===== src/rtl/hdmi_capture_ctrl.sv =====
// hdmi_capture_ctrl: sequences capture of the packed 2-pixel HDMI RX stream into the framebuffer write port.
//
// Measures the incoming frame geometry (pairs per line, lines per frame), locks once two
// consecutive frames measure identical and nonzero, then on arm_i captures one frame (or every
// frame while continuous_i is high) starting at a vsync rising edge. Pairs are written linearly
// from base_addr_i through a single output register with a valid/ready handshake.
//
// Ports:
//   clk_i, rst_i        pixel clock, synchronous active-high reset
//   link_up_i, enable_i must both be high to leave IDLE; dropping either returns to IDLE
//   vsync_i, de_i       RX timing; frame starts at vsync rising edge
//   pixel_i, pixel_valid_i  packed pixel pair {first, second} and its qualifier
//   arm_i               1-cycle capture request (also clears overflow_o)
//   continuous_i        re-arm automatically after each captured frame
//   base_addr_i         start pair address, sampled at frame start
//   wr_addr_o, wr_data_o, wr_valid_o, wr_ready_i  framebuffer write port
//   h_pairs_o, v_lines_o, locked_o  locked geometry
//   busy_o              waiting for vsync or capturing
//   done_o              1-cycle pulse per fully captured frame
//   overflow_o          sticky write overflow flag
//   frames_o, drops_o   only with HDMI_CAPTURE_STATS_EN defined: done and abort counters
module hdmi_capture_ctrl #(
    parameter int HCNT_W = 11,
    parameter int VCNT_W = 11,
    parameter int ADDR_W = 20
) (
    input  logic              clk_i,
    input  logic              rst_i,
    input  logic              link_up_i,
    input  logic              vsync_i,
    input  logic              de_i,
    input  logic [47:0]       pixel_i,
    input  logic              pixel_valid_i,
    input  logic              enable_i,
    input  logic              arm_i,
    input  logic              continuous_i,
    input  logic [ADDR_W-1:0] base_addr_i,
    output logic [ADDR_W-1:0] wr_addr_o,
    output logic [47:0]       wr_data_o,
    output logic              wr_valid_o,
    input  logic              wr_ready_i,
    output logic [HCNT_W-1:0] h_pairs_o,
    output logic [VCNT_W-1:0] v_lines_o,
    output logic              locked_o,
`ifdef HDMI_CAPTURE_STATS_EN
    output logic [15:0]       frames_o,
    output logic [15:0]       drops_o,
`endif
    output logic              busy_o,
    output logic              done_o,
    output logic              overflow_o
);
    localparam int PCNT_W = HCNT_W + VCNT_W;
    localparam logic [2:0] S_IDLE    = 3'd0;
    localparam logic [2:0] S_SYNC    = 3'd1;
    localparam logic [2:0] S_MEASURE = 3'd2;
    localparam logic [2:0] S_READY   = 3'd3;
    localparam logic [2:0] S_WAIT_VS = 3'd4;
    localparam logic [2:0] S_CAPTURE = 3'd5;

    logic [2:0]        state_q, state_d;
    logic              vsync_q, de_q;
    logic [HCNT_W-1:0] h_cnt_q, h_cnt_d, prev_h_q, prev_h_d, h_pairs_q, h_pairs_d, h_base;
    logic [VCNT_W-1:0] v_cnt_q, v_cnt_d, prev_v_q, prev_v_d, v_lines_q, v_lines_d, v_base;
    logic              locked_q, locked_d;
    logic [ADDR_W-1:0] addr_q, addr_d, wr_addr_q, wr_addr_d;
    logic [47:0]       wr_data_q, wr_data_d;
    logic              wr_valid_q, wr_valid_d, done_q, done_d, overflow_q, overflow_d;
    logic [PCNT_W-1:0] pair_cnt_q, pair_cnt_d, total;

    logic vs_rise, de_rise, pix, link_ok, meas_ok, meas_same, geom_same, last;

    assign vs_rise   = vsync_i & ~vsync_q;
    assign de_rise   = de_i & ~de_q;
    assign pix       = de_i & pixel_valid_i;
    assign link_ok   = enable_i & link_up_i;
    // The measurement taken at vs_rise is the counter value before this cycle's clear.
    assign meas_ok   = (h_cnt_q != '0) && (v_cnt_q != '0) && (h_cnt_q != '1) && (v_cnt_q != '1);
    assign meas_same = (h_cnt_q == prev_h_q) && (v_cnt_q == prev_v_q);
    assign geom_same = (h_cnt_q == h_pairs_q) && (v_cnt_q == v_lines_q);
    assign total     = PCNT_W'(h_pairs_q) * PCNT_W'(v_lines_q);
    assign last      = pair_cnt_q == total;

    // h restarts on each DE run and at frame start; both counters saturate at all-ones.
    assign h_base  = (vs_rise || de_rise) ? '0 : h_cnt_q;
    assign h_cnt_d = h_base + HCNT_W'(pix && (h_base != '1));
    assign v_base  = vs_rise ? '0 : v_cnt_q;
    assign v_cnt_d = v_base + VCNT_W'(de_rise && (v_base != '1));

    always_comb begin
        state_d    = state_q;
        prev_h_d   = prev_h_q;
        prev_v_d   = prev_v_q;
        h_pairs_d  = h_pairs_q;
        v_lines_d  = v_lines_q;
        locked_d   = locked_q;
        addr_d     = addr_q;
        pair_cnt_d = pair_cnt_q;
        wr_addr_d  = wr_addr_q;
        wr_data_d  = wr_data_q;
        wr_valid_d = wr_valid_q & ~wr_ready_i;
        done_d     = 1'b0;
        overflow_d = overflow_q & ~arm_i;
        if (!link_ok) begin
            state_d    = S_IDLE;
            locked_d   = 1'b0;
            wr_valid_d = 1'b0;
        end else begin
            case (state_q)
                S_IDLE: state_d = S_SYNC;
                S_SYNC: begin
                    if (vs_rise) begin
                        state_d  = S_MEASURE;
                        prev_h_d = '0;
                        prev_v_d = '0;
                    end
                end
                S_MEASURE: begin
                    if (vs_rise && meas_ok && meas_same) begin
                        state_d   = S_READY;
                        locked_d  = 1'b1;
                        h_pairs_d = h_cnt_q;
                        v_lines_d = v_cnt_q;
                    end else if (vs_rise) begin
                        prev_h_d = h_cnt_q;
                        prev_v_d = v_cnt_q;
                    end
                end
                S_READY: begin
                    if (arm_i) begin
                        state_d = S_WAIT_VS;
                    end else if (vs_rise && !geom_same) begin
                        state_d  = S_MEASURE;
                        locked_d = 1'b0;
                        prev_h_d = h_cnt_q;
                        prev_v_d = v_cnt_q;
                    end
                end
                S_WAIT_VS: begin
                    if (vs_rise) begin
                        state_d    = S_CAPTURE;
                        addr_d     = base_addr_i;
                        pair_cnt_d = '0;
                    end
                end
                S_CAPTURE: begin
                    if (wr_valid_q && wr_ready_i && last) begin
                        done_d  = 1'b1;
                        state_d = continuous_i ? S_WAIT_VS : S_READY;
                    end else if (vs_rise) begin
                        // Frame ended before the expected pair count: geometry is no longer trusted.
                        state_d    = S_MEASURE;
                        locked_d   = 1'b0;
                        wr_valid_d = 1'b0;
                        prev_h_d   = h_cnt_q;
                        prev_v_d   = v_cnt_q;
                    end else if (pix && !last) begin
                        if (wr_valid_q && !wr_ready_i) begin
                            overflow_d = 1'b1;
                            wr_valid_d = 1'b0;
                            state_d    = continuous_i ? S_WAIT_VS : S_READY;
                        end else begin
                            wr_valid_d = 1'b1;
                            wr_addr_d  = addr_q;
                            wr_data_d  = pixel_i;
                            addr_d     = addr_q + 1'b1;
                            pair_cnt_d = pair_cnt_q + 1'b1;
                        end
                    end
                end
                default: state_d = S_IDLE;
            endcase
        end
    end

    always_ff @(posedge clk_i) begin
        if (rst_i) begin
            state_q    <= S_IDLE;
            vsync_q    <= 1'b0;
            de_q       <= 1'b0;
            h_cnt_q    <= '0;
            v_cnt_q    <= '0;
            prev_h_q   <= '0;
            prev_v_q   <= '0;
            h_pairs_q  <= '0;
            v_lines_q  <= '0;
            locked_q   <= 1'b0;
            addr_q     <= '0;
            pair_cnt_q <= '0;
            wr_addr_q  <= '0;
            wr_data_q  <= '0;
            wr_valid_q <= 1'b0;
            done_q     <= 1'b0;
            overflow_q <= 1'b0;
        end else begin
            state_q    <= state_d;
            vsync_q    <= vsync_i;
            de_q       <= de_i;
            h_cnt_q    <= h_cnt_d;
            v_cnt_q    <= v_cnt_d;
            prev_h_q   <= prev_h_d;
            prev_v_q   <= prev_v_d;
            h_pairs_q  <= h_pairs_d;
            v_lines_q  <= v_lines_d;
            locked_q   <= locked_d;
            addr_q     <= addr_d;
            pair_cnt_q <= pair_cnt_d;
            wr_addr_q  <= wr_addr_d;
            wr_data_q  <= wr_data_d;
            wr_valid_q <= wr_valid_d;
            done_q     <= done_d;
            overflow_q <= overflow_d;
        end
    end

`ifdef HDMI_CAPTURE_STATS_EN
    logic [15:0] frames_q, frames_d, drops_q, drops_d;
    logic        abort;
    // Any exit from CAPTURE other than completion is an aborted capture.
    assign abort    = (state_q == S_CAPTURE) && (state_d != S_CAPTURE) && !done_d;
    assign frames_d = frames_q + 16'(done_d);
    assign drops_d  = drops_q + 16'(abort);
    always_ff @(posedge clk_i) begin
        if (rst_i) begin
            frames_q <= '0;
            drops_q  <= '0;
        end else begin
            frames_q <= frames_d;
            drops_q  <= drops_d;
        end
    end
    assign frames_o = frames_q;
    assign drops_o  = drops_q;
`endif

    assign wr_addr_o  = wr_addr_q;
    assign wr_data_o  = wr_data_q;
    assign wr_valid_o = wr_valid_q;
    assign h_pairs_o  = h_pairs_q;
    assign v_lines_o  = v_lines_q;
    assign locked_o   = locked_q;
    assign busy_o     = (state_q == S_WAIT_VS) || (state_q == S_CAPTURE);
    assign done_o     = done_q;
    assign overflow_o = overflow_q;
endmodule


===== config.mk =====
export PLATFORM = asap7
export DESIGN_NAME = hdmi_capture_ctrl
export DESIGN_NICKNAME = d
export VERILOG_FILES = /design/src/rtl/hdmi_capture_ctrl.sv
export SDC_FILE = /design/constraint.sdc
export NUM_CORES = 1
export LEC_CHECK = 0
export BUFFER_PORTS_ARGS = -buffer_cell BUFx2_ASAP7_75t_R
export CELL_PAD_IN_SITES_DETAIL_PLACEMENT = 1
export CELL_PAD_IN_SITES_GLOBAL_PLACEMENT = 1
export CORE_UTILIZATION = 43
export CORNER = BC
export CTS_CLUSTER_SIZE = 24
export DETAILED_ROUTE_END_ITERATION = 6
export PLACE_DENSITY = 0.79
export SETUP_SLACK_MARGIN = 2.0
export SLEW_MARGIN = 25
export SYNTH_ARGS = -nofsm -noshare
export SYNTH_HDL_FRONTEND = slang
export SYNTH_SLANG_ARGS = --single-unit

===== constraint.sdc =====
# times in ps, capacitances in fF
create_clock -name clk_i -period 653 [get_ports clk_i]
set_input_delay 97.95 -clock clk_i [delete_from_list [all_inputs] [get_ports clk_i]]
set_output_delay 97.95 -clock clk_i [all_outputs]
set_load 3 [all_outputs]

# Word level (Yosys, flattened, before mapping)
# Cells that the tools add are included.
# Widths: inputs -> output; s select.
totals:
  regBits: 185
  latch_bits: 0
  ramBits: 0
  rom_bits: 0
  input_bits: 78
  out_inout_bits: 95
  wordCells: 154
  n_memories: 0
op_classes:
  addsub: 4
  n_mul: 1
  div_mod_pow: 0
  n_lt_le_gt_ge: 0
  eq_ne: 28
  shifts: 0
  muxes: 56
  bitwise: 15
  n_reduce_logical: 33
ops:
  columns: ["op", "count"]
  rows:
  - ["$mux 11", 13]
  - ["$mux 22", 5]
  - ["$mux 20", 5]
  - ["$pmux 11 s4", 2]
  - ["$eq 11x11->1", 4]
  - ["$ne 11x11->1 const B", 4]
  - ["$pmux 22 s2", 1]
  - ["$pmux 20 s2", 1]
  - ["$mux 3", 10]
  - ["$add 11x1->11", 2]
  - ["$add 22x1->22 const B", 1]
  - ["$eq 22x22->1", 1]
  - ["$mul 11x11->22", 1]
  - ["$ne 2x2->1 const B", 11]
  - ["$reduce_bool 11->1", 2]
  - ["$add 20x1->20 const B", 1]
  - ["$pmux 3 s6", 1]
  - ["$reduce_and 6->1", 3]
  - ["$mux 1", 17]
  - ["$logic_and 1x1->1", 14]
  - ["$reduce_and 7->1", 2]
  - ["$not 1->1", 9]
  - ["$ne 4x4->1 const B", 2]
  - ["$and 1x1->1", 6]
  - ["14 further kinds", 19]

# Logic depth before layout (Yosys ltp)
# Gate-level depths: netlist of the first run.
depth:
  ltp_word: 9
  depth_mapped: 26
  mapped_depth_nobuf: 22

# Least setup slack after synthesis of the first run
# OpenSTA, ideal clock, no wires.
synth_timing:
  path_type: "register to register"
  start: "register v_lines_q[9] (netlist: v_lines_o[9])"
  end: "register wr_addr_q[11] (netlist: wr_addr_o[11])"
  t_arrival_ps: 668.2
  t_required_ps: 637.8
  slack_ps: -30.4
  stages_incl_launch_ff: 24
  n_path_buf: 4
  synth_period_minus_slack_ps: 683.4
  path_cell_list: "DFFHQNx1 -> BUFx2 -> BUFx2 -> OR2x2 -> FAx1 -> FAx1 -> INVx1 -> FAx1 -> INVx1 -> FAx1 -> XOR2x2 -> AND4x1 -> OR3x1 -> AND2x2 -> AOI221x1 -> XNOR2x2 -> AND5x1 -> NAND3x1 -> OR4x1 -> AND4x1 -> BUFx2 -> BUFx3 -> NAND2x1 -> OA211x2"
synth_between:
  elab_chain_len: 5
  word_cells_on_any_way: 7
  classes_between: "mul (1); eq/ne (1); bitwise (1); reduce/logical (4)"
synth_rtl:
  columns: ["item", "line_no", "source"]
  rows:
  - ["start, declared", "64", "logic [VCNT_W-1:0] v_cnt_q, v_cnt_d, prev_v_q, prev_v_d, v_lines_q, v_lines_d, v_base;"]
  - ["start signal, assigned", "204", "v_lines_q <= v_lines_d;"]
  - ["$mul 11x11->22 *", "81", "assign total = PCNT_W'(h_pairs_q) * PCNT_W'(v_lines_q);"]
  - ["$eq 22x22->1 *", "82", "assign last = pair_cnt_q == total;"]
  - ["$logic_not 1->1 / $logic_and 1x1->1 (equally long branches)", "157, 147", null]
  - ["$logic_and 1x1->1 / $not 1->1 (equally long branches)", null, null]
  - ["$reduce_and 6->1 (no line) *", null, null]
  - ["end signal, assigned", "208", "wr_addr_q <= wr_addr_d;"]
  - ["end, declared", "66", "logic [ADDR_W-1:0] addr_q, addr_d, wr_addr_q, wr_addr_d;"]
# Mark *: on every way between the ends. The rest lies on a longest branch, timed or not.
# A chain may end at the register's enable or synchronous reset.

# Worst setup path after layout of the first run
layout_timing:
  start: "register h_pairs_q[5] (netlist: h_pairs_o[5])"
  end: "register pair_cnt_q[12]"
layout_between:
  elab_chain_len: 6
  word_cells_on_any_way: 8
  classes_between: "mul (1); eq/ne (3); reduce/logical (4)"
layout_rtl:
  columns: ["item", "line_no", "source"]
  rows:
  - ["start, declared", "63", "logic [HCNT_W-1:0] h_cnt_q, h_cnt_d, prev_h_q, prev_h_d, h_pairs_q, h_pairs_d, h_base;"]
  - ["start signal, assigned", "203", "h_pairs_q <= h_pairs_d;"]
  - ["$mul 11x11->22 *", "81", null]
  - ["$eq 22x22->1 *", "82", null]
  - ["$logic_not 1->1", "157", "end else if (pix && !last) begin"]
  - ["$logic_and 1x1->1", "157", null]
  - ["$ne 2x2->1 (no line)", null, null]
  - ["$reduce_and 7->1 (no line) *", null, null]
  - ["end signal, assigned", "207", "pair_cnt_q <= pair_cnt_d;"]
  - ["end, declared", "69", "logic [PCNT_W-1:0] pair_cnt_q, pair_cnt_d, total;"]
# Marked as above.

==> flow_results.org, run 1 <==
** Setup path
- Critical path's largest stage delay :: approximately 59 ps
- Critical path's most frequent cell :: FAx1_ASAP7_75t_R
- CP Max Fanout :: 6
- Traced cell by cell, the critical path runs through OR2x2 > FAx1 > FAx1 > INVx1 > FAx1 > INVx1 > FAx1 > INVx1 > FAx1 > XNOR2x2 > XNOR2x2 > AND2x2 > AO21x1 > OR3x1 > AND5x1 > AND5x2 > AND3x4 > AND5x2 > OR4x2 > BUFx6f > BUFx6f > AO21x1 > AOI21x1.
- The critical path is of the flip-flop to flip-flop type.
- Crit path buf inv count :: 5
- Crit-path leading delay family :: adder cells
- Worst EP arrival :: between 700 and 800 ps
- STA classifies the critical path endpoint as a flip-flop.
- Data on the critical path is required at its endpoint by 698 ps.
- For this design, the slowest cell found on the critical path is FAx1_ASAP7_75t_R.
- Critical path launch point type :: flip-flop

** STA
- Setup TNS :: -200 ps
- At the pin with the least slew margin, the transition time is about 200 ps.
- Worst slew margin :: about two fifths
- # setup viols final :: approximately 60
- Setup Skew :: 8.14 ps
- Setup repair after global routing could not meet its margin everywhere.
- The smallest clock period supported by the final layout is computed as between 600 and 700 ps.
- Post-route setup slack :: -10.6 ps
- Based on the critical path, the design can be clocked at up to about 1.5 GHz.
- WHS :: 44.3 ps
- Final period utilization :: 102%
- The final max-slew violation count came to 0.
- The number of failing hold endpoints at the final stage was 0.

** Synthesis
- Number of synthesized register bits :: around 190
- Async set or reset register ratio after synthesis :: 0%
- For this run, the number of Yosys warnings is 1.
- After synthesis, the netlist uses between 40 and 50 different library cells.
- Synthesized area per cell :: 0.118 µm²
- The number of nets in the synthesized netlist is between 2000 and 2500.
- Of all cell types, the one taking the most synthesized area is DFFHQNx1_ASAP7_75t_R.
- Count of mapped cells out of synthesis :: 1869
- INVx1_ASAP7_75t_R is the most common cell in the netlist.
- After synthesis the cells add up to ~220 µm².
- Synth Flop Type :: DFFHQNx1_ASAP7_75t_R
- Fraction of the yosys area taken by sequential cells :: between 20 and 25%
- The synthesized design devotes to its leading area cell type roughly a quarter of total area.
- Ranked by instance count, the synthesized netlist is headed by INVx1_ASAP7_75t_R, DFFHQNx1_ASAP7_75t_R, NAND2x1_ASAP7_75t_R, NOR2x1_ASAP7_75t_R, OA211x2_ASAP7_75t_R.
- Leading post-synthesis cells by cell area :: DFFHQNx1_ASAP7_75t_R, OA211x2_ASAP7_75t_R, FAx1_ASAP7_75t_R, NAND2x1_ASAP7_75t_R, INVx1_ASAP7_75t_R

** Global route
- Global-route wire length before repair :: about 8.5 mm
- Entering global routing, the biggest net connects 47 pins.
- Number of global-route vias before repair :: between 15000 and 20000
- Global router's overall resource usage :: 10.8%
- After global routing the overflow that remains totals 0.

** Die
- Pin placement for this block handled between 150 and 200 I/O pins.
- Measured along the x axis, the die boundary spans ~25 µm.
- The region available for standard cell placement spans ~510 µm².
- FP Rows :: between 80 and 90
- Die outline height :: 24.6 µm
- Floorplan die area :: between 600 and 700 µm²
- Starting Density :: between 40% and 50%

** Final layout
- Share of layout cells above drive strength 1 :: approximately two fifths
- Final net count :: approximately 2300
- Relative to the synthesized area, the layout overhead comes to 17.6%.
- Number of antenna diodes :: 0
- # fillers :: roughly 3500
- Sequential cell area :: between 50 and 60 µm²
- Non-filler cells in the finished layout :: about 2300
- Multi-input logic area :: around 150 µm²

** Min path
- The path class of the tightest hold or removal check is flip-flop to flip-flop.

** Clocking
- For the worst-skew pair, the clock arrives at the later sink with an insertion delay of roughly 65 ps.
- TritonCTS built the clock tree.
- Clock tree synthesis selected as its root buffer the cell BUFx8_ASAP7_75t_R.
- Clock buffer depth :: 2
- Buffers inserted to repair hold after CTS numbered 0.
- # clock sinks :: roughly 190
- Number of clock buffers inserted by TritonCTS :: 17
- After clock tree synthesis, the clock-pin slew on the worst setup and hold paths is 12 ps.
- H-tree Lvls :: 4

** Placement
- Worst-case setup slack after placement :: -27.7 ps
- Count of buffers inserted at the top-level ports :: 172
- Global placer's final weighted congestion :: between 0.5 and 0.6
- Number of placed instances with taps included :: 2195
- DP HPWL :: 4.25 mm

** Routing
- The pre-antenna-repair detailed-routing pass consisted of 4 iterations.
- The detailed router used layers up to and including M5.
- The final layout contains routed wiring with a total length of around 5.8 mm.
- Summed over all nets, wire length on M4 after detailed routing comes to 520 µm.
- Once detail routing completed, the nets flagged for antenna violations numbered 0.
- After detailed routing, the number of remaining DRC violations is 0.
- M3 Wirelength :: between 2 and 3 mm
- Using the TritonRoute via totals, the vias-per-cell ratio works out to ~7.6.
- Wire length on M2 :: about 2.2 mm
- Dividing the detail-routed wire length by the instance count gives 2.50 µm.
- After the first detailed-routing iteration, the DRC count stood at 371.
- Routed vias :: 17563

** Pwr
- Max IR drop VDD :: 0.00224 V
- Overall power consumption after layout is estimated at ~0.00095 W.
- P per Cell Area :: between 3000 and 4000 nW/µm²
- The analysis attributes to cell leakage a power of around 200 nW.

** Flow run
- Across the run, the number of max-cap violations was 0.

** Run status
- Violated checks :: setup timing
- The flow ran to the end, but the final reports show violations.
-- final timing paths --
kind / depth (start not counted) / slack [ps] / startpoint / endpoint
hold reg to reg: 1 / 44 / pair_cnt_q[18]$_SDFFE_PP0P_ / pair_cnt_q[18]$_SDFFE_PP0P_
setup reg to reg: 23 / -11 / h_pairs_o[5]$_SDFFE_PP0P_ / pair_cnt_q[12]$_SDFFE_PP0P_
hold / removal: 1 / 44 / pair_cnt_q[18]$_SDFFE_PP0P_ / pair_cnt_q[18]$_SDFFE_PP0P_
setup / recovery: 23 / -11 / h_pairs_o[5]$_SDFFE_PP0P_ / pair_cnt_q[12]$_SDFFE_PP0P_
-- repair_timing --
item                                    CTS  global route
pin swaps                                17            83
cloned                                    3            19
endpoints found under the setup margin  134           134
setup buffers                            18            37
gates resized for setup                   9            85
-- kinds of logic after synthesis --
logic type      share of synthesized area, %
xor+xnor                                7.64
flops                                   24.5
compound gates                          23.0
buf+inv                                 10.6
simple gates                            26.5
fa+ha+maj                               7.66
-- per-layer routing --
layer  up-vias  GRT usage [%]
M6           0              0
M4          87           2.89
M3         927           21.9
M1        6602              -
M7           -              0
M2        9947           25.4
M5           0           2.35
-- metrics by stage --
step / area [µm²] / util (%)
3_3_place_gp: 239 / 47.2
2_1_floorplan: 221 / -
5_1_grt: 259 / 51.2
3_5_place_dp: 239 / 47.2
6_report: 259 / 51.2
4_1_cts: 250 / 49.4
-- area by class of cell --
type / instances / share of cell area [%]
Inverter: 299 / 5.06
Clock inverter: 12 / 1.17
Tap cell: 166 / 1.87
Clock buffer: 20 / 2.21
Sequential cell: 185 / 20.9
Timing Repair Buffer: 357 / 12.7
Multi-Input combinational cell: 1265 / 56.1
-- state kept, by name, summed over array words and instances (netlist names) --
name        cells
wr_data_o      48
pair_cnt_q     22
addr_q         20
wr_addr_o      20
h_cnt_q        11
h_pairs_o      11
prev_h_q       11
prev_v_q       11
v_cnt_q        11
v_lines_o      11
state_q         3
de_q            1
done_o          1
locked_o        1
overflow_o      1
vsync_q         1
wr_valid_o      1
-- power by group --
part,total [W],internal (W),switching [W]
Clock,0.000481,0.000269,0.000213
Combinational,0.0000387,0.0000166,0.0000219
Sequential,0.000430,0.000429,0.00000147
-- layout by cell type, fill, tap and decap left out, types with 6 or more instances in the layout --
cell type / Yosys / routed
OAI21x1_ASAP7_75t_R: 19 / 19
FAx1_ASAP7_75t_R: 73 / 73
AO221x1_ASAP7_75t_R: 18 / 18
NOR2x1_ASAP7_75t_R: 139 / 134
AND3x1_ASAP7_75t_R: 37 / 36
BUFx3_ASAP7_75t_R: 11 / 125
XOR2x2_ASAP7_75t_R: 42 / 42
AND4x1_ASAP7_75t_R: 18 / 17
MAJx2_ASAP7_75t_R: 15 / 15
XNOR2x2_ASAP7_75t_R: 63 / 63
OR2x2_ASAP7_75t_R: 63 / 63
BUFx12f_ASAP7_75t_R: 1 / 8
AO32x1_ASAP7_75t_R: 11 / 11
OA22x2_ASAP7_75t_R: 6 / 6
BUFx2_ASAP7_75t_R: 96 / 174
BUFx4f_ASAP7_75t_R: 8 / 9
AOI21x1_ASAP7_75t_R: 60 / 60
OA21x2_ASAP7_75t_R: 47 / 47
INVx1_ASAP7_75t_R: 299 / 297
AND5x1_ASAP7_75t_R: 12 / 8
NOR3x1_ASAP7_75t_R: 11 / 11
AO211x2_ASAP7_75t_R: 6 / 6
AND2x2_ASAP7_75t_R: 48 / 48
BUFx6f_ASAP7_75t_R: 8 / 43
AO22x1_ASAP7_75t_R: 23 / 23
NAND2x1_ASAP7_75t_R: 164 / 152
AO21x1_ASAP7_75t_R: 82 / 81
OR4x1_ASAP7_75t_R: 36 / 34
OR5x1_ASAP7_75t_R: 12 / 12
NAND2x2_ASAP7_75t_R: 0 / 12
OA211x2_ASAP7_75t_R: 132 / 132
OR3x1_ASAP7_75t_R: 87 / 87
BUFx16f_ASAP7_75t_R: 0 / 16
AOI211x1_ASAP7_75t_R: 18 / 18
DFFHQNx1_ASAP7_75t_R: 185 / 180
(Power assumes the default switching activity.)
==> inputs of run 2 (changes only) <==
ABC_AREA = 1   (was unset)
==> run 2 against run 1 <==
  * The flow still finishes with violations (setup timing)
  * Synthesized area shrank 0.14%
  * Die area shrank 0.13%
  * Sequential share of layout area shrank 0.40 points
  * Highest routed layer unchanged
  * Non-clock buffer count grew 40
  * Critical path depth grew 11
  * Via count shrank 4.5%
  * Largest power group unchanged
  * Worst setup slack gained 1.9 ps
  * Hold slack lost 8.0 ps
  * Global-route usage shrank 0.31 points
  * Wire length shrank 4.1%
  * First-iteration DRC count shrank 27%
==> flow_results.org, run 2 <==
** Run status
- Run status :: complete, but fails checks
- Violated checks :: setup timing

** Synthesis
- Fraction of synthesized cell area taken by the top area cell type :: 24.5% (+0.034 points)
- Synthesized area per cell :: 0.115 µm² (-2.2%)
- Number of distinct standard cells referenced by the synthesized netlist :: 38 (-12%)
- Mapped Nets :: 2060 (+2.0%)
- The share of synthesized registers carrying an async set or reset is 0% (unchanged).
- The post-synthesis register bit count came to 185 (unchanged).
- Among all flip-flop cells after synthesis, the most frequent one is DFFHQNx1_ASAP7_75t_R.
- After synthesis, the cell types taking the most area are DFFHQNx1_ASAP7_75t_R, NOR2x1_ASAP7_75t_R, XOR2x2_ASAP7_75t_R, AOI21x1_ASAP7_75t_R, INVx1_ASAP7_75t_R.
- Count of mapped cells out of synthesis :: 1909 (+2.1%)
- The synthesized design spends more area on one cell type than any other, namely DFFHQNx1_ASAP7_75t_R.
- The sequential area share after synthesis was 24.5% (+0.034 points).
- The combined area of all synthesized cells was 220 µm² (-0.14%).
- Top cell types by occurrence after synthesis :: INVx1_ASAP7_75t_R, NOR2x1_ASAP7_75t_R, DFFHQNx1_ASAP7_75t_R, AOI21x1_ASAP7_75t_R, OAI21x1_ASAP7_75t_R
- By instance count, the leading cell after synthesis is INVx1_ASAP7_75t_R.
- Synth warn :: 1 (unchanged)

** STA
- Number of hold-slack violations in the final timing report :: 0 (unchanged)
- The share of the cycle needed by the critical path after routing is 101% (-0.30 points).
- The post-route minimum period came to 662 ps (-1.93 ps).
- Setup repair after global routing could not meet its margin everywhere.
- Worst-Margin Slew :: 196 ps (-1.96 ps)
- The worst slew slack as a fraction of its limit is 38.9% (+0.61 points).
- Max Fclk :: 1.51 GHz (+0.29%)
- Setup Skew :: 14.7 ps (+6.61 ps)
- Post-route setup slack :: -8.71 ps (+1.93 ps)
- Max-slew violations :: 0 (unchanged)
- The post-route setup TNS was -180 ps (+20.1 ps).
- # setup viols final :: 37 (-37%)
- The final worst hold slack came to 36.4 ps (-7.99 ps).

** Placement
- Count of buffers inserted at the top-level ports :: 172 (unchanged)
- The half-perimeter wire length after placement came to 4.15 mm (-2.4%).
- The worst-case setup slack after placement was -10.8 ps (+16.9 ps).
- Global placer's final weighted congestion :: 0.569 (-2.2%)
- The number of placed instances with taps included was 2240 (+2.1%).

** Setup path
- Data required time of the worst path :: 702 ps (+4 ps)
- R2r worst-path depth :: 34 (+48%)
- The worst setup path is captured at a flip-flop.
- The worst setup slack for register-to-register paths was -9 ps (+2 ps).
- CP Max Fanout :: 6 (unchanged)
- Crit-path leading delay family :: adder cells
- The worst setup path is of the flip-flop to flip-flop kind.
- The slowest stage of the critical path belongs to the cell DFFHQNx2_ASAP7_75t_R.
- The arrival time reported for the critical path endpoint is 711 ps (+2 ps).
- STA classifies the critical path startpoint as a flip-flop.
- Worst flop-to-flop path startpoint :: v_lines_o[2]$_SDFFE_PP0P_
- The endpoint identified for the worst register-to-register timing path is wr_addr_o[15]$_SDFFE_PP0P_.
- The buffer and inverter count on the worst path is 9 (+4).
- Critical path's largest stage delay :: 52 ps (-7 ps)

** Global route
- Remaining Overflow, GRT :: 0 (unchanged)
- The largest net degree at the start of global routing came to 68 (+45%).
- The first-pass GRT wire length came to 8.19 mm (-3.7%).
- The global router's overall resource usage is 10.5% (-0.31 points).
- Number of global-route vias before repair :: 16051 (-0.99%)

** Routing
- Drc violations :: 0 (unchanged)
- The detail-routed via count per cell is 6.99 (-8.3%).
- The number of nets with antenna violations after detailed routing came to 0 (unchanged).
- The routed wirelength normalized by instance count is 2.30 µm (-7.9%).
- Drt first pass iters :: 4 (unchanged)
- Total wire length after detailed routing :: 5.52 mm (-4.1%)
- Initial detailed-routing violation count :: 270 (-27%)
- Routed vias :: 16765 (-4.5%)

** Clocking
- # clock sinks :: 185 (unchanged)
- The maximum buffer depth of the clock tree was 2 (unchanged).
- The clock-pin transition on the worst setup and hold timing paths was 13 ps (about the same).
- The number of buffers created by CTS is 17 (unchanged).
- Cell at the root of the clock tree :: BUFx8_ASAP7_75t_R
- H-tree Lvls :: 4 (unchanged)
- The hold-fix buffer count after cts is 0 (unchanged).
- TritonCTS built the clock tree.
- Clk Latency, worst-skew pair :: 70 ps (+5 ps)

** Die
- Die outline height :: 24.6 µm (about the same)
- The die outline width was 24.6 µm (about the same).
- The site row count was 83 (unchanged).
- The area of the core region came to 506 µm² (unchanged).
- Floorplan die area :: 606 µm² (-0.13%)
- The count of pins on the block boundary was 173 (unchanged).
- The initial standard-cell utilization of the core was 43.5% (-0.060 points).

** Final layout
- Leading cell type in the layout, fill and taps excluded :: INVx1_ASAP7_75t_R
- The top cell types in the final layout, fill and taps aside, are INVx1_ASAP7_75t_R, NOR2x1_ASAP7_75t_R, DFFHQNx1_ASAP7_75t_R.
- Max FFs per register :: 48 (unchanged)
- Area growth, synth to finish :: 20.1%
- Share of layout cells above drive strength 1 :: 33.3% (-6.6 points)
- The total number of nets in the final design is 2371 (+4.2%).
- The non-filler instance count after layout is 2398 (+4.1%).
- The antenna diode count was 0 (unchanged).
- Post-route core utilization :: 52.2% (+1.0 points)

** Min path
- In this run the most critical hold path is launched from addr_q[10]$_SDFFE_PP0P_.
- Hold path endpoint :: addr_q[10]$_SDFFE_PP0P_
- The worst hold path belongs to the class flip-flop to flip-flop.
- Number of stages on the worst hold path :: 1 (unchanged)

** Pwr
- Total leakage power :: 205 nW (+2.1%)
- The worst IR drop on VDD is 0.00213 V (-5.0%).
- The power per standard cell area is 3670 nW/µm² (about the same).

** Flow run
- The max-capacitance violation count is 0 (unchanged).
## run 2: changes by cell type after synthesis, sizes merged, moves of 17 or more
cell | previous run | this run
INV | 299 | 375
XNOR2 | 63 | 27
BUF | 124 | 107
AND3 | 37 | 56
XOR2 | 42 | 108
OAI21 | 19 | 126
NOR2 | 139 | 261
NAND2 | 164 | 119
OA211 | 132 | 33
AOI21 | 60 | 141
OR2 | 63 | 3
AOI211 | 18 | 0
OR3 | 88 | 2
## run 2: final cells by class
| type | instances | area, µm² |
|---|---|---|
| Clock buffer | 22 | 6.17 |
| Clock inverter | 9 | 1.57 |
| Fill cell | 3539 | 242 |
| Inverter | 375 | 16.7 |
| Multi-Input combinational cell | 1243 | 142 |
| Sequential cell | 185 | 54.0 |
| Tap cell | 166 | 4.84 |
| Timing Repair Buffer | 397 | 38.4 |
| Timing Repair inverter | 1 | 0.102 |
## run 2: worst max path at each step
stage | from | endpoint | slack [ps] | cells after the start
floorplan | v_lines_o[6]$_SDFFE_PP0P_ | wr_addr_o[0]$_SDFFE_PP0P_ | 2 | 30
global placement | h_pairs_o[5]$_SDFFE_PP0P_ | wr_addr_o[3]$_SDFFE_PP0P_ | -4 | 32
detailed placement | h_pairs_o[5]$_SDFFE_PP0P_ | wr_data_o[47]$_SDFFE_PP0P_ | -11 | 33
CTS | v_lines_o[3]$_SDFFE_PP0P_ | wr_addr_o[15]$_SDFFE_PP0P_ | 2 | 30
global route | v_lines_o[2]$_SDFFE_PP0P_ | wr_addr_o[15]$_SDFFE_PP0P_ | -38 | 34
finish | v_lines_o[2]$_SDFFE_PP0P_ | wr_addr_o[15]$_SDFFE_PP0P_ | -9 | 34
## run 2: routing by layer
metal | part of all wire [%] | vias up | wire [µm] | GRT usage (%)
M3 | 53 | 752 | 2930 | 22.7
M5 | 3.8 | 0 | 207 | 3.07
M1 | - | 6467 | - | -
M6 | 0 | 0 | 0 | 0
M7 | 0 | - | 0 | 0
M2 | 36 | 9364 | 1980 | 22.0
M4 | 7.2 | 182 | 397 | 3.11
## run 2: what timing repair did
item,4_1_cts,5_1_grt
cloned,4,16
endpoints found under the setup margin,95,133
hold endpoints to repair,0,0
resized for setup,20,117
pin swaps,35,100
setup buffers,42,66
## run 2: per-stage QoR
step                      power (W)  cell area (µm²)
after floorplan            0.000484              220
after global placement     0.000500              239
after detailed placement   0.000501              239
after CTS                  0.000971              252
after global routing       0.000989              264
final                      0.000969              264
## run 2: kinds of logic (layout without fill, tap and decap cells)
family / count (synthesis) / count (layout) / synth area share, %
compound gates: 459 / 459 / 23.3
xor+xnor: 135 / 135 / 9.86
fa+ha+maj: 74 / 74 / 6.83
buf+inv: 482 / 804 / 11.3
flops: 185 / 185 / 24.5
simple gates: 574 / 575 / 24.2
## run 2: power by group
part           internal [W]  switching, W
logic             0.0000249     0.0000335
registers          0.000429    0.00000134
clock network      0.000280      0.000200
total              0.000734      0.000235
==> inputs of run 3 (changes only) <==
CORE_MARGIN = 1   (was unset)
CORE_UTILIZATION = 51   (was 43)
PLACE_DENSITY = 0.88   (was 0.79)
clock period = 812 ps   (was 653 ps; I/O delays follow)
==> run 3 against run 2 <==
  * The run now ends clean
  * Non-clock buffer count down 198
  * Hold slack lost 0.21 ps
  * Die area shrank 14%
  * Clock power shrank 35%
==> flow_results.org, run 3 (synthesis gave the netlist of run 2 again) <==
** Run status
- Run status :: finished clean

** Setup path
- Crit Reg-Reg Endpoint :: wr_addr_o[2]$_SDFFE_PP0P_
- The worst setup path is launched from a flip-flop.
- The required time of the worst setup path is 867 ps (+165 ps).
- Worst EP arrival :: 814 ps (+103 ps)
- Critical path's largest stage delay :: 76 ps (+24 ps)
- Flop-to-flop setup slack :: 53 ps (+61 ps)
- The largest fanout of any net on the critical path came to 38 (+32).
- Worst setup EP type :: flip-flop
- Stages on worst setup path :: 29 (-15%)
- R2r worst-path depth :: 29 (-15%)
- The worst register-to-register path begins at v_lines_o[6]$_SDFFE_PP0P_.
- The buffer and inverter count on the worst path was 5 (-4).
- Grouping stages by cell kind, the critical path spends the most delay in adder cells.
- For this design, the slowest cell found on the critical path is DFFHQNx1_ASAP7_75t_R.
- The worst setup path is of the flip-flop to flip-flop kind.

** Placement
- Count of buffers inserted at the top-level ports :: 172 (unchanged)
- Worst-case setup slack after placement :: 61.9 ps (+72.7 ps)
- The instance area at placement was 231 µm² (-3.6%).
- DP HPWL :: 3.90 mm (-6.2%)
- The final weighted congestion of routability-driven global placement came to 0.590 (+3.7%).

** Final layout
- Max FFs per register :: 48 (unchanged)
- Number of antenna diodes :: 0 (unchanged)
- The fraction of layout instances using a drive strength above 1 is 25.0% (-8.3 points).
- Relative to the synthesized area, the layout overhead comes to 8.41%.
- In the layout the commonest cells are INVx1_ASAP7_75t_R, NOR2x1_ASAP7_75t_R, DFFHQNx1_ASAP7_75t_R.
- The total number of nets in the final design is 2171 (-8.4%).
- Leaving out fill and tap cells, the most frequent cell in the layout is INVx1_ASAP7_75t_R.
- Final Cell Area :: 238 µm² (-9.7%)

** STA
- The final setup skew came to 5.62 ps (-9.13 ps).
- The share of the cycle needed by the critical path after routing was 93.5% (-7.8 points).
- # setup viols final :: 0 (-100%)
- The actual slew at the worst max-slew pin is 267 ps (+71.2 ps).
- The final worst hold slack was 36.1 ps (-0.213 ps).
- Worst slew margin :: 16.6% (-22 points)
- RSZ-0062 raised after global routing :: no
- The final max-slew violation count was 0 (unchanged).
- The post-route setup TNS was 0 ps (+180 ps).
- Post-route setup slack :: 52.7 ps (+61.4 ps)
- The number of failing hold endpoints at the final stage was 0 (unchanged).
- The maximum clock frequency came to 1.32 GHz (-13%).
- The post-route minimum period was 759 ps (+97.6 ps).

** Clocking
- The clock-pin transition on the worst setup and hold timing paths was 14 ps (+2 ps).
- Cell at the root of the clock tree :: BUFx4_ASAP7_75t_R
- The total of cells resized after clock tree synthesis was 0 (-100%).
- Number of clock buffers inserted by TritonCTS :: 17 (unchanged)
- CTS tree :: done
- The maximum buffer depth of the clock tree was 2 (unchanged).
- The hold-fix buffer count after cts was 0 (unchanged).
- Clk Latency, worst-skew pair :: 69 ps (about the same)
- The post-CTS repair timing setup buffer count was 0 (-100%).
- The number of H-tree branching levels came to 4 (unchanged).
- The sink count of the clock tree came to 185 (unchanged).

** Die
- FP Rows :: 76 (-8.4%)
- The die boundary height is 22.8 µm (-7.5%).
- The initial standard-cell utilization of the core came to 51.7% (+8.2 points).
- The count of pins on the block boundary was 173 (unchanged).
- The die outline width is 22.8 µm (-7.5%).
- The overall die area came to 518 µm² (-14%).
- Placeable core region :: 426 µm² (-16%)

** Global route
- Global Route M3 Usage :: 25.9% (+3.2 points)
- Gr busiest metal :: M3
- The first-pass GRT wire length was 7.84 mm (-4.3%).
- The global routing usage on M4 was 3.03% (-0.085 points).
- The global router's overall resource usage came to 11.9% (+1.4 points).
- Remaining Overflow, GRT :: 0 (unchanged)
- The largest net degree at the start of global routing was 90 (+32%).
- Number of global-route vias before repair :: 15824 (-1.4%)
- The fraction of M2 tracks used by global routing came to 24.9% (+2.8 points).

** Routing
- The first-iteration detailed-routing DRC count came to 351 (+30%).
- Post-detailed-route wirelength per cell :: 2.25 µm (-2.1%)
- The number of vias in the routed layout was 15693 (-6.4%).
- Drt first pass iters :: 4 (unchanged)
- Wire length on M2 :: 1.75 mm (-12%)
- The M4 layer wire length in the routed design is 370 µm (-6.8%).
- Ratio of routed vias to standard cells :: 7.18 (+2.7%)
- Final ANT Viol Nets :: 0 (unchanged)
- The wire length after detailed routing was 4.92 mm (-11%).
- Drc violations :: 0 (unchanged)
- The M3 wire length came to 2.58 mm (-12%).

** Pwr
- P per Cell Area :: 2950 nW/µm² (-20%)
- Total leakage power :: 158 nW (-23%)
- The total design power is 0.000704 W (-27%).
- Max IR drop VDD :: 0.00191 V (-10%)

** Min path
- The worst hold path begins at addr_q[12]$_SDFFE_PP0P_.
- The number of cells on the worst hold path came to 1 (unchanged).
- The min-delay analysis places its worst path in the category flip-flop to flip-flop.
- Hold path endpoint :: addr_q[12]$_SDFFE_PP0P_

** Flow run
- The max-capacitance violation count is 0 (unchanged).
run 3: changes by cell type in the layout (fill, tap and decap cells not counted), moves of 3 or more:
cell	change
BUFx6f_ASAP7_75t_R	-54
BUFx3_ASAP7_75t_R	-126
INVx1_ASAP7_75t_R	+14
NOR2x2_ASAP7_75t_R	-10
DFFHQNx2_ASAP7_75t_R	-6
NOR2x1_ASAP7_75t_R	+10
BUFx4f_ASAP7_75t_R	-4
NAND2x2_ASAP7_75t_R	-4
DFFHQNx1_ASAP7_75t_R	+6
BUFx12f_ASAP7_75t_R	-15
BUFx16f_ASAP7_75t_R	-14
INVx2_ASAP7_75t_R	-13
BUFx10_ASAP7_75t_R	+16
NAND2x1_ASAP7_75t_R	+3
run 3: area by class of cell:
type,count,area (µm²)
sequential,185,53.9
clock buffer,21,4.16
tap,152,4.43
clock inverter,11,2.77
fill,3198,187
multi-input combinational,1242,141
inverter,375,16.5
timing repair buffer,199,15.6
run 3: report_power, final:
part	leakage [nW]	switching (W)	internal, W	total [W]
combinational	123	0.0000265	0.0000202	0.0000468
sequential	30.5	0.00000117	0.000344	0.000345
clock	5.08	0.000157	0.000156	0.000313
run 3: metrics by stage:
step	util, %	cells
2_1_floorplan	-	1909
3_3_place_gp	54.3	2151
3_5_place_dp	54.3	2151
4_1_cts	55.9	2183
5_1_grt	56.0	2185
6_report	56.0	2185
run 3: routing by layer:
layer	share of wire, %	vias to the layer above
M7	0	-
M3	53	729
M5	4.4	0
M4	7.5	205
M6	0	0
M1	-	6070
M2	36	8689
run 3: worst max path at each step:
| stage | slack [ps] | endpoint | from |
|---|---|---|---|
| 2_1_floorplan | 142 | wr_data_o[20]$_SDFFE_PP0P_ | v_lines_o[9]$_SDFFE_PP0P_ |
| 3_3_place_gp | 80 | wr_addr_o[3]$_SDFFE_PP0P_ | h_pairs_o[4]$_SDFFE_PP0P_ |
| 3_5_place_dp | 62 | wr_addr_o[2]$_SDFFE_PP0P_ | h_pairs_o[4]$_SDFFE_PP0P_ |
| 4_1_cts | 59 | wr_addr_o[2]$_SDFFE_PP0P_ | h_pairs_o[4]$_SDFFE_PP0P_ |
| 5_1_grt | 17 | wr_addr_o[2]$_SDFFE_PP0P_ | h_pairs_o[4]$_SDFFE_PP0P_ |
| 6_report | 53 | wr_addr_o[2]$_SDFFE_PP0P_ | v_lines_o[6]$_SDFFE_PP0P_ |
